==> config.mk <==
export PLATFORM = ihp-sg13g2
export DESIGN_NAME = alu_issue
export DESIGN_NICKNAME = d
export VERILOG_FILES = /design/src/rtl/alu_issue.sv
export SDC_FILE = /design/constraint.sdc
export NUM_CORES = 2
export LEC_CHECK = 0
export BUFFER_PORTS_ARGS = -buffer_cell sg13g2_buf_4
export CAP_MARGIN = 10
export CORE_ASPECT_RATIO = 0.9
export CORE_UTILIZATION = 60
export DETAILED_ROUTE_END_ITERATION = 7
export GPL_TIMING_DRIVEN = 0
export PLACE_DENSITY = 0.8
export SLEW_MARGIN = 25
export SYNTH_ARGS = -nofsm -noshare
export SYNTH_HDL_FRONTEND = slang
export SYNTH_SLANG_ARGS = --single-unit
==> constraint.sdc <==
create_clock -name clk -period 4.6 [get_ports clk]
set_input_delay 0 -clock clk [delete_from_list [all_inputs] [get_ports clk]]
set_output_delay 0 -clock clk [all_outputs]
set_load 0.01 [all_outputs]
==> src/rtl/alu_issue.sv <==
// Single-issue R-type sequencer: IDLE accepts, EXEC drives the ALU for one cycle, WB holds the result.
// Optional feature macro ALU_ISSUE_TRAP_EN: unsupported instructions are trapped and reported via illegal.
module alu_issue #(
  parameter int RF_DEPTH = 32,
  parameter int DATA_W   = 32
) (
  input  logic              clk,
  input  logic              rst_n,
  input  logic              instr_valid,
  output logic              instr_ready,
  input  logic [31:0]       instr,
  input  logic              rf_we,
  input  logic [4:0]        rf_waddr,
  input  logic [DATA_W-1:0] rf_wdata,
  output logic [3:0]        alu_ctl,
  output logic [DATA_W-1:0] alu_a,
  output logic [DATA_W-1:0] alu_b,
  input  logic [DATA_W-1:0] alu_out,
  input  logic              alu_zero,
  output logic              res_valid,
  input  logic              res_ready,
  output logic [DATA_W-1:0] res_data,
  output logic              res_zero,
  output logic [4:0]        res_rd,
  output logic              illegal
);

  typedef enum logic [1:0] {S_IDLE, S_EXEC, S_WB} state_t;

  state_t            state_q;
  logic [DATA_W-1:0] rf_q [0:RF_DEPTH-1];
  logic [3:0]        alu_ctl_q;
  logic [DATA_W-1:0] alu_a_q, alu_b_q;
  logic [4:0]        rd_q;
  logic [DATA_W-1:0] res_data_q;
  logic              res_zero_q;
  logic [4:0]        res_rd_q;
  logic [3:0]        dec_ctl_d;

  logic [4:0] rs, rt, rd;
  assign rs = instr[25:21];
  assign rt = instr[20:16];
  assign rd = instr[15:11];

  logic unused_shamt;
  assign unused_shamt = ^instr[10:6];

  always_comb begin
    dec_ctl_d = 4'd15;
    if (instr[31:26] == 6'd0) begin
      case (instr[5:0])
        6'd32:   dec_ctl_d = 4'd2;
        6'd34:   dec_ctl_d = 4'd6;
        6'd36:   dec_ctl_d = 4'd0;
        6'd37:   dec_ctl_d = 4'd1;
        6'd39:   dec_ctl_d = 4'd12;
        6'd42:   dec_ctl_d = 4'd7;
        default: dec_ctl_d = 4'd15;
      endcase
    end
  end

  function automatic logic [DATA_W-1:0] rf_read(input logic [4:0] addr);
    return (addr == 5'd0) ? '0 : rf_q[addr];
  endfunction

`ifdef ALU_ISSUE_TRAP_EN
  logic illegal_q;
  assign illegal = illegal_q;
`else
  assign illegal = 1'b0;
`endif

  always_ff @(posedge clk or negedge rst_n) begin
    if (!rst_n) begin
      state_q    <= S_IDLE;
      alu_ctl_q  <= '0;
      alu_a_q    <= '0;
      alu_b_q    <= '0;
      rd_q       <= '0;
      res_data_q <= '0;
      res_zero_q <= 1'b0;
      res_rd_q   <= '0;
`ifdef ALU_ISSUE_TRAP_EN
      illegal_q  <= 1'b0;
`endif
      for (int i = 0; i < RF_DEPTH; i++) rf_q[i] <= '0;
    end else begin
`ifdef ALU_ISSUE_TRAP_EN
      illegal_q <= 1'b0;
`endif
      case (state_q)
        S_IDLE: begin
          // Operands below read the pre-write array, so a same-cycle preload is not forwarded.
          if (rf_we && rf_waddr != 5'd0) rf_q[rf_waddr] <= rf_wdata;
          if (instr_valid) begin
`ifdef ALU_ISSUE_TRAP_EN
            if (dec_ctl_d == 4'd15) illegal_q <= 1'b1;
            else
`endif
            begin
              alu_a_q   <= rf_read(rs);
              alu_b_q   <= rf_read(rt);
              alu_ctl_q <= dec_ctl_d;
              rd_q      <= rd;
              state_q   <= S_EXEC;
            end
          end
        end
        S_EXEC: begin
          res_data_q <= alu_out;
          res_zero_q <= alu_zero;
          res_rd_q   <= rd_q;
          if (rd_q != 5'd0) rf_q[rd_q] <= alu_out;
          state_q    <= S_WB;
        end
        S_WB: begin
          if (res_ready) state_q <= S_IDLE;
        end
        default: state_q <= S_IDLE;
      endcase
    end
  end

  assign instr_ready = (state_q == S_IDLE);
  assign res_valid   = (state_q == S_WB);
  assign alu_ctl     = alu_ctl_q;
  assign alu_a       = alu_a_q;
  assign alu_b       = alu_b_q;
  assign res_data    = res_data_q;
  assign res_zero    = res_zero_q;
  assign res_rd      = res_rd_q;

endmodule
==> ihp-sg13g2_excerpts/config.mk <==
# From ihp-sg13g2/config.mk (excerpt)
# A value set with ?= is a default, which the design's own settings replace.
export DONT_USE_CELLS += \
sg13g2_lgcp_1 \
sg13g2_sighold \
sg13g2_slgcp_1 \
sg13g2_dfrbp_2
export CORE_MARGIN ?= 17.5
export PLACE_DENSITY ?= 0.65
export MIN_ROUTING_LAYER    ?= Metal2
export MAX_ROUTING_LAYER    ?= Metal5
==> ihp-sg13g2_excerpts/tech.lef <==
# From ihp-sg13g2/lef/sg13g2_tech.lef (excerpt)
LAYER Metal1
  TYPE ROUTING ;
  DIRECTION HORIZONTAL ;
  PITCH 0.42 ;
  WIDTH 0.16 ;
END Metal1
LAYER Metal2
  TYPE ROUTING ;
  DIRECTION VERTICAL ;
  PITCH 0.48 ;
  WIDTH 0.20 ;
END Metal2
LAYER Metal3
  TYPE ROUTING ;
  DIRECTION HORIZONTAL ;
  PITCH 0.42 ;
  WIDTH 0.20 ;
END Metal3
LAYER Metal4
  TYPE ROUTING ;
  DIRECTION VERTICAL ;
  PITCH 0.48 ;
  WIDTH 0.20 ;
END Metal4
LAYER Metal5
  TYPE ROUTING ;
  DIRECTION HORIZONTAL ;
  PITCH 0.42 ;
  WIDTH 0.20 ;
END Metal5
# From ihp-sg13g2/lef/sg13g2_stdcell.lef (excerpt)
SITE CoreSite
  CLASS CORE ;
  SIZE 0.48 BY 3.78 ;
END CoreSite
==> ihp-sg13g2_excerpts/setRC.tcl <==
# From ihp-sg13g2/setRC.tcl (excerpt)
# kohm/um and pF/um, for estimates until the routed wires are extracted.
set_layer_rc -layer Metal2 -resistance 2.53519E-03 -capacitance 1.69121E-04
set_layer_rc -layer Metal3 -resistance 1.54329E-03 -capacitance 1.82832E-04
set_layer_rc -layer Metal4 -resistance 6.31424E-04 -capacitance 1.66454E-04
set_layer_rc -layer Metal5 -resistance 6.84051E-04 -capacitance 8.57431E-05
set_wire_rc -signal -resistance 2.07259E-03 -capacitance 1.73072E-04
set_wire_rc -clock -resistance 2.48603E-03 -capacitance 1.44812E-04
==> ihp-sg13g2_excerpts/cells.lib <==
/* An excerpt, not the whole library; the values are those that the flow read. It holds, for a
   selection of cell families, the type with the most total area after synthesis. It also covers
   part of the worst setup path after layout. Some of that path's arcs have their delay table, with
   only the index points near the path's slews and loads. Of an arc's conditions, only those that
   set its delay on the path are kept. Other cells, attributes and tables are omitted. */
/* ihp-sg13g2/lib/sg13g2_stdcell_typ_1p20V_25C.lib */
library (sg13g2_stdcell_typ_1p20V_25C) {
  delay_model : table_lookup;
  capacitive_load_unit (1,pf);
  leakage_power_unit : "1pW";
  time_unit : "1ns";
  voltage_unit : "1V";
  nom_temperature : 25;
  nom_voltage : 1.2;
  operating_conditions (sg13g2_stdcell_typ_1p20V_25C) {
    process : 1;
    temperature : 25;
    voltage : 1.2;
  }
  lu_table_template (TIMING_DELAY_7x7ds1) {
    variable_1 : input_net_transition;
    variable_2 : total_output_net_capacitance;
  }
  cell (sg13g2_a21o_1) {
    area : 12.7008;
    pin (X) {
      direction : "output";
      function : "((A1*A2)+B1)";
      max_capacitance : 0.3;
      timing () {
        related_pin : "A2";
        timing_sense : positive_unate;
        timing_type : combinational;
        when : "!B1";
        cell_fall (TIMING_DELAY_7x7ds1) {
          index_1 ("0.0966, 0.174, 0.3294");
          index_2 ("0.001, 0.0234, 0.039");
          values ( \
            "0.131804, 0.196942, 0.23306", \
            "0.153553, 0.220067, 0.256482", \
            "0.18601, 0.25557, 0.292401" \
          );
        }
      }
    }
    pin (A1) {
      direction : "input";
      capacitance : 0.00271758;
    }
    pin (A2) {
      direction : "input";
      capacitance : 0.00280734;
    }
    pin (B1) {
      direction : "input";
      capacitance : 0.00263163;
    }
  }
  cell (sg13g2_buf_1) {
    area : 7.2576;
    pin (X) {
      direction : "output";
      function : "A";
      max_capacitance : 0.3;
      timing () {
        related_pin : "A";
        timing_sense : positive_unate;
        timing_type : combinational;
        cell_rise (TIMING_DELAY_7x7ds1) {
          index_1 ("0.0186, 0.0966, 0.174, 0.3294");
          index_2 ("0.0648, 0.108, 0.18, 0.3");
          values ( \
            "0.230819, 0.350969, 0.551218, 0.884669", \
            "0.26469, 0.385024, 0.585176, 0.91895", \
            "0.286279, 0.406452, 0.606907, 0.940268", \
            "0.317797, 0.437829, 0.63809, 0.971759" \
          );
        }
      }
    }
    pin (A) {
      direction : "input";
      capacitance : 0.00226339;
    }
  }
  cell (sg13g2_buf_2) {
    area : 9.072;
    pin (X) {
      direction : "output";
      function : "A";
      max_capacitance : 0.6;
      timing () {
        related_pin : "A";
        timing_sense : positive_unate;
        timing_type : combinational;
        cell_rise (TIMING_DELAY_7x7ds1) {
          index_1 ("0.0186, 0.0966, 0.174");
          index_2 ("0.001, 0.0468");
          values ( \
            "0.0560683, 0.126202", \
            "0.0935084, 0.164723", \
            "0.117733, 0.190429" \
          );
        }
      }
    }
    pin (A) {
      direction : "input";
      capacitance : 0.00261926;
    }
  }
  cell (sg13g2_buf_4) {
    area : 14.5152;
    pin (X) {
      direction : "output";
      function : "A";
      max_capacitance : 1.2;
      timing () {
        related_pin : "A";
        timing_sense : positive_unate;
        timing_type : combinational;
        cell_rise (TIMING_DELAY_7x7ds1) {
          index_1 ("0.0186, 0.0966, 0.174, 0.3294, 0.6408, 1.263");
          index_2 ("0.001, 0.0936, 0.156");
          values ( \
            "0.0708627, 0.146472, 0.190494", \
            "0.112562, 0.189354, 0.233147", \
            "0.142069, 0.221334, 0.264958", \
            "0.186016, 0.270647, 0.313167", \
            "0.250398, 0.343617, 0.387176", \
            "0.343592, 0.452729, 0.497676" \
          );
        }
      }
    }
    pin (A) {
      direction : "input";
      capacitance : 0.00370215;
    }
  }
  cell (sg13g2_dfrbpq_1) {
    area : 48.9888;
    cell_leakage_power : 510.516;
    pin (Q) {
      direction : "output";
      function : "IQ";
      max_capacitance : 0.3;
    }
    pin (CLK) {
      direction : "input";
      capacitance : 0.00276968;
    }
    pin (D) {
      direction : "input";
      capacitance : 0.00141962;
    }
    pin (RESET_B) {
      direction : "input";
      capacitance : 0.00508666;
    }
    ff (IQ,IQN) {
      clear : "RESET_B'";
      clocked_on : "CLK";
      next_state : "D";
    }
  }
  cell (sg13g2_mux4_1) {
    area : 38.1024;
    cell_leakage_power : 464.975;
    pin (X) {
      direction : "output";
      function : "(A0*(!S0*!S1))+(A1*(S0*!S1))+(A2*(!S0*S1))+(A3*(S0*S1))";
      max_capacitance : 0.3;
    }
    pin (A0) {
      direction : "input";
      capacitance : 0.0027824;
    }
    pin (A1) {
      direction : "input";
      capacitance : 0.00275974;
    }
    pin (A2) {
      direction : "input";
      capacitance : 0.00278105;
    }
    pin (A3) {
      direction : "input";
      capacitance : 0.00284281;
    }
    pin (S0) {
      direction : "input";
      capacitance : 0.00824878;
    }
    pin (S1) {
      direction : "input";
      capacitance : 0.00501805;
    }
  }
  cell (sg13g2_o21ai_1) {
    area : 9.072;
    cell_leakage_power : 126.64;
    pin (Y) {
      direction : "output";
      function : "!((A1+A2)*B1)";
      max_capacitance : 0.3;
      timing () {
        related_pin : "A1";
        timing_sense : negative_unate;
        timing_type : combinational;
        cell_fall (TIMING_DELAY_7x7ds1) {
          index_1 ("0.3294, 0.6408, 1.263");
          index_2 ("0.001, 0.0234, 0.039");
          values ( \
            "0.11147, 0.254549, 0.329951", \
            "0.137592, 0.328458, 0.419869", \
            "0.166737, 0.433131, 0.552685" \
          );
        }
      }
    }
    pin (A1) {
      direction : "input";
      capacitance : 0.00337155;
    }
    pin (A2) {
      direction : "input";
      capacitance : 0.0033406;
    }
    pin (B1) {
      direction : "input";
      capacitance : 0.00320963;
    }
  }
}
## The excerpt's cells in the synthesized netlist

Instances and area:

| cell type | number | area of all instances (µm²) |
|---|---|---|
| dfrbpq_1 | 1105 | 54132.6 |
| mux4_1 | 404 | 15393.4 |
| o21ai_1 | 805 | 7303.0 |
| buf_2 | 329 | 2984.7 |
| buf_1 | 393 | 2852.2 |
| buf_4 | 149 | 2162.8 |
| a21o_1 | 24 | 304.8 |
| other types (28) | 3747 | 41643.3 |
| total | 6956 | 126776.8 |

## Cell delays on the worst setup path of the routed design

Loads are pin plus wire capacitance. Wire resistance can move a delay away from a plain table lookup.

| launch | value |
|---|---|
| path kind | input to register |
| arrival at the input port | 0.0000 ns |

Arcs:

| cell type | arc | edges | wire delay to the input (ns) | input transition (ns) | fanout | load (pF) | cell delay (ns) | output arrival (ns) |
|---|---|---|---|---|---|---|---|---|
| buf_2 | A->X | rise->rise | 0.0000 | 0.0001 | 4 | 0.0382 | 0.1032 | 0.1032 |
| buf_4 | A->X | rise->rise | 0.0014 | 0.0864 | 3 | 0.0851 | 0.1728 | 0.2774 |
| buf_1 | A->X | rise->rise | 0.0005 | 0.1012 | 8 | 0.1255 | 0.4313 | 0.7093 |
| buf_4 | A->X | rise->rise | 0.0054 | 0.5119 | 3 | 0.0676 | 0.2861 | 1.0007 |
| buf_1 | A->X | rise->rise | 0.0000 | 0.0969 | 8 | 0.1558 | 0.5134 | 1.5142 |
| buf_4 | A->X | rise->rise | 0.0111 | 0.6337 | 3 | 0.0381 | 0.2858 | 1.8110 |
| buf_1 | A->X | rise->rise | 0.0002 | 0.0745 | 8 | 0.1255 | 0.4216 | 2.2329 |
| buf_4 | A->X | rise->rise | 0.0030 | 0.5115 | 3 | 0.0523 | 0.2722 | 2.5080 |
| buf_1 | A->X | rise->rise | 0.0012 | 0.0824 | 8 | 0.1626 | 0.5224 | 3.0316 |
| buf_4 | A->X | rise->rise | 0.0048 | 0.6584 | 3 | 0.0481 | 0.2997 | 3.3362 |
| buf_1 | A->X | rise->rise | 0.0006 | 0.0835 | 8 | 0.1583 | 0.5125 | 3.8493 |
| o21ai_1 | A1->Y | rise->fall | 0.0021 | 0.6441 | 1 | 0.0273 | 0.3514 | 4.2028 |
| a21o_1 | A2->X | fall->fall | 0.0012 | 0.2531 | 1 | 0.0041 | 0.1795 | 4.3835 |

| at the end point | value |
|---|---|
| data arrival time | 4.3836 ns |
| data required time | 4.9095 ns |
| slack | 0.5259 ns |

==> flow_metrics.tcl <==
set metrics [dict create \
    synth_warnings 1 \
    clkTransAtPathRegs_ns 0.03 \
    portion_of_synthesized_cell_area_occupied_by_the_leading_cell_type 0.427 \
    timing.final.crit_period_ns 4.07 \
    synth_comb_area_leader "multiplexers" \
    clk_root_buffer_cell "sg13g2_buf_16" \
    timing_worst_slew_pin_value_ns 0.995 \
    finish.utilization 0.698 \
    grt_pass1_vias 68900 \
    chipHeight_um 471 \
    post_cts.repair.setup_buffers 0 \
    insertedDiodeCount 0 \
    mappedNetlistArea_um2 127000 \
    cp_data_arrival_time_ns 4.38 \
    timing.hold.worst_endpoint "rf_q[832]$_DFFE_PN0P_" \
    final_cell_mix "sg13g2_buf_1 (1329), sg13g2_dfrbpq_1 (1105), sg13g2_o21ai_1 (805)" \
    critical_path_peak_fanout 8 \
    criticalPathCategory "primary input to flop" \
    route.detailed.vias_per_inst 9.25 \
    finClkSkew_ns 0.0152 \
    total_of_endpoints_with_negative_setup_slack_in_the_final_report 0 \
    floorplan.rows 115 \
    commonest_non_fill_non_tap_cell_in_the_layout "sg13g2_buf_1" \
    drt_pass1_iterations 7 \
    post_syn_area_per_cell_um2 18.2 \
    num_io_pins 216 \
    worst-r2r-setup-slack_ns 0.55 \
    drt-wirelength-per-cell_um 68.3 \
    finish.net_count 8466 \
    fp.dieW_um 520 \
    cts_max_level 5 \
    synth_top_cells_by_area "sg13g2_dfrbpq_1 (43%), sg13g2_mux4_1 (12%), sg13g2_mux2_1 (9.8%)" \
    wl_um 572000 \
    tritoncts.num_buffers 188 \
    grt_start_max_net_pins 17 \
    drc 0 \
    worst_hold_start "rf_waddr[2]" \
    hold_class "primary input to flop" \
    hold_viol_final 0 \
    rr_endpoint "res_data[16]$_DFFE_PN0P_" \
    grt_first_pass_wirelength_um 737000 \
    grtUsageTotal 0.288 \
    fp.coreArea_um2 210000 \
    synth_xor_xnor_area_share 0 \
    clk_path_buf_depth 4 \
    timing_max_transition_violations_final 0 \
    dpl.cell_count 8050 \
    regToRegStartpoint "state_q[1]$_DFFE_PN0P_" \
    synth.yosys.seq_area_share 0.427 \
    antenna_found_initial 3 \
    synth_compound_area_frac 0.158 \
    ys_ff_latch 1105 \
    cts_num_sinks 1105 \
    post_synth_mux_area_share 0.219 \
    place_congestion 0.796 \
    synth_area_leader_cell "sg13g2_dfrbpq_1" \
    worstSetupEndpointType "flop" \
    grt_remaining_overflow 0 \
    number_of_cells_on_the_worst_reg_to_reg_path 15 \
    syn_nets 7063 \
    worstSetupStartpointType "primary input" \
    fanout_violations 1 \
    max-slew-margin-rel 0.603 \
    yosys.area_share.simple 0.106 \
    rsz_0062_raised_after_global_routing "no" \
    first_iter_violations 14700 \
    vias 77400 \
    maxCapViolations 0 \
    outcome "complete, but fails checks" \
    route.antenna.remaining_nets 0 \
    clkLatencyLatePin_ns 0.44 \
    crit_required_ns 4.91 \
    start_util 0.603 \
    instances_no_fill 8370 \
    minimum_hold_slack_ns 0.0821 \
    io_buffer_count 163 \
    worst_hold_path.num_cells 6 \
    mapped_cells 6956 \
    proportion_of_layout_cells_with_a_drive_suffix_above_1 0.114 \
    cts_resized 0 \
    cts_tree "built" \
    vdd.ir_drop.worst_uv 8280 \
    synth.distinct_cells 35 \
    fin_crit_sh 0.886 \
    violations "fanout limit" \
    leakagePower_nw 5180 \
    die_area_um2 245000 \
    cts_hold_repair.buffers 114 \
    fmax_mhz 245 \
    area_growth_syn_to_fin_pct 15.8 \
    post-dp-hpwl_um 468000 \
    floorplan.tapcells 0 \
    pwr_density_cell_nw_per_um2 243 \
]
## power breakdown
group          total (mW)  internal [mW]  switching (mW)
combinational        7.95           3.34            4.61
sequential           18.1           16.3            1.83
clock                9.67           6.33            3.34
## metal layers
layer | wire length, um | track usage | up-vias
Metal2 | 167000 | 0.503 | 34400
Metal4 | 114000 | 0.128 | 3334
Metal3 | 225000 | 0.440 | 10300
Metal5 | 65100 | 0.0909 | -
Metal1 | - | - | 29400
## critical path: stages
cell	delay [ns]
sg13g2_buf_2	0.10
sg13g2_buf_4	0.17
sg13g2_buf_1	0.43
sg13g2_buf_4	0.29
sg13g2_buf_1	0.51
sg13g2_buf_4	0.29
sg13g2_buf_1	0.42
sg13g2_buf_4	0.27
sg13g2_buf_1	0.52
sg13g2_buf_4	0.30
sg13g2_buf_1	0.51
sg13g2_o21ai_1	0.35
sg13g2_a21o_1	0.18
## cells in the mapped netlist
cell	instances
sg13g2_and3_1	4
sg13g2_nand4_1	3
sg13g2_nor2_2	2
sg13g2_nand3_1	54
sg13g2_nand2_1	768
sg13g2_mux2_1	685
sg13g2_nand2b_1	162
sg13g2_dfrbpq_1	1105
sg13g2_nor3_2	3
sg13g2_buf_16	33
sg13g2_a21oi_1	496
sg13g2_nor2_1	533
sg13g2_nor2b_1	19
sg13g2_nor3_1	45
sg13g2_a22oi_1	597
sg13g2_buf_1	393
sg13g2_or2_1	27
sg13g2_inv_1	48
sg13g2_o21ai_1	805
sg13g2_or3_1	3
sg13g2_nor4_1	23
sg13g2_a21o_2	1
sg13g2_and2_1	57
sg13g2_a21o_1	24
sg13g2_a221oi_1	95
sg13g2_nand3b_1	10
sg13g2_buf_4	149
sg13g2_mux4_1	404
sg13g2_inv_2	1
sg13g2_buf_8	71
sg13g2_or4_1	4
sg13g2_nand2b_2	1
sg13g2_buf_2	329
sg13g2_nand2_2	1
sg13g2_tielo	1
## cell type report
cell class                      instances  area (um^2)
Buffer                                975        11200
Clock buffer                          200         9070
Clock inverter                          1         5.44
Tie cell                                1         7.26
Fill cell                            8927        63400
Inverter                               49          269
Multi-Input combinational cell       4826        61200
Timing Repair Buffer                 1213        11000
Sequential cell                      1105        54100
## sequential cells by signal, indices dropped and copies added, names as in the netlist
name      flops
rf_q        992
alu_a        32
alu_b        32
res_data     32
rd_q          5
res_rd        5
alu_ctl       4
state_q       2
res_zero      1
## metrics by stage
stage / area (um^2) / setup WS (ns) / TNS, ns / total power [mW]
final: 147000 / 0.526 / 0 / 35.8
after global routing: 147000 / 0.593 / 0 / 35.9
after CTS: 147000 / 0.815 / 0 / 34.9
after detailed placement: 136000 / 0.670 / 0 / 25.4
after global placement: 129000 / -3.25 / -2644.00 / 24.9
after floorplan: 127000 / 3.13 / 0 / 21.4
## kinds of logic (layout without fill, tap and decap cells)
| group | after synthesis | count (layout) |
|---|---|---|
| buffers and inverters | 1024 | 2438 |
| and+or+nand+nor | 1719 | 1719 |
| AOI/OAI and AO/OA | 2018 | 2018 |
| muxes | 1089 | 1089 |
| DFF | 1105 | 1105 |
| other | 1 | 1 |
## how the worst max path moves through the flow
stage | from | to | slack (ns) | depth (start not counted)
3_5_place_dp | instr[17] | alu_b[17]$_DFFE_PN0P_ | 0.67 | 13
3_3_place_gp | rst_n | res_data[15]$_DFFE_PN0P_ | -3.25 | 1
2_1_floorplan | rd_q[3]$_DFFE_PN0P_ | rf_q[321]$_DFFE_PN0P_ | 3.13 | 13
4_1_cts | state_q[1]$_DFFE_PN0P_ | res_data[19]$_DFFE_PN0P_ | 0.82 | 15
6_report | instr[17] | alu_b[17]$_DFFE_PN0P_ | 0.53 | 13
5_1_grt | state_q[1]$_DFFE_PN0P_ | res_data[16]$_DFFE_PN0P_ | 0.59 | 15
Note: power is estimated with default switching activity, not from simulation.
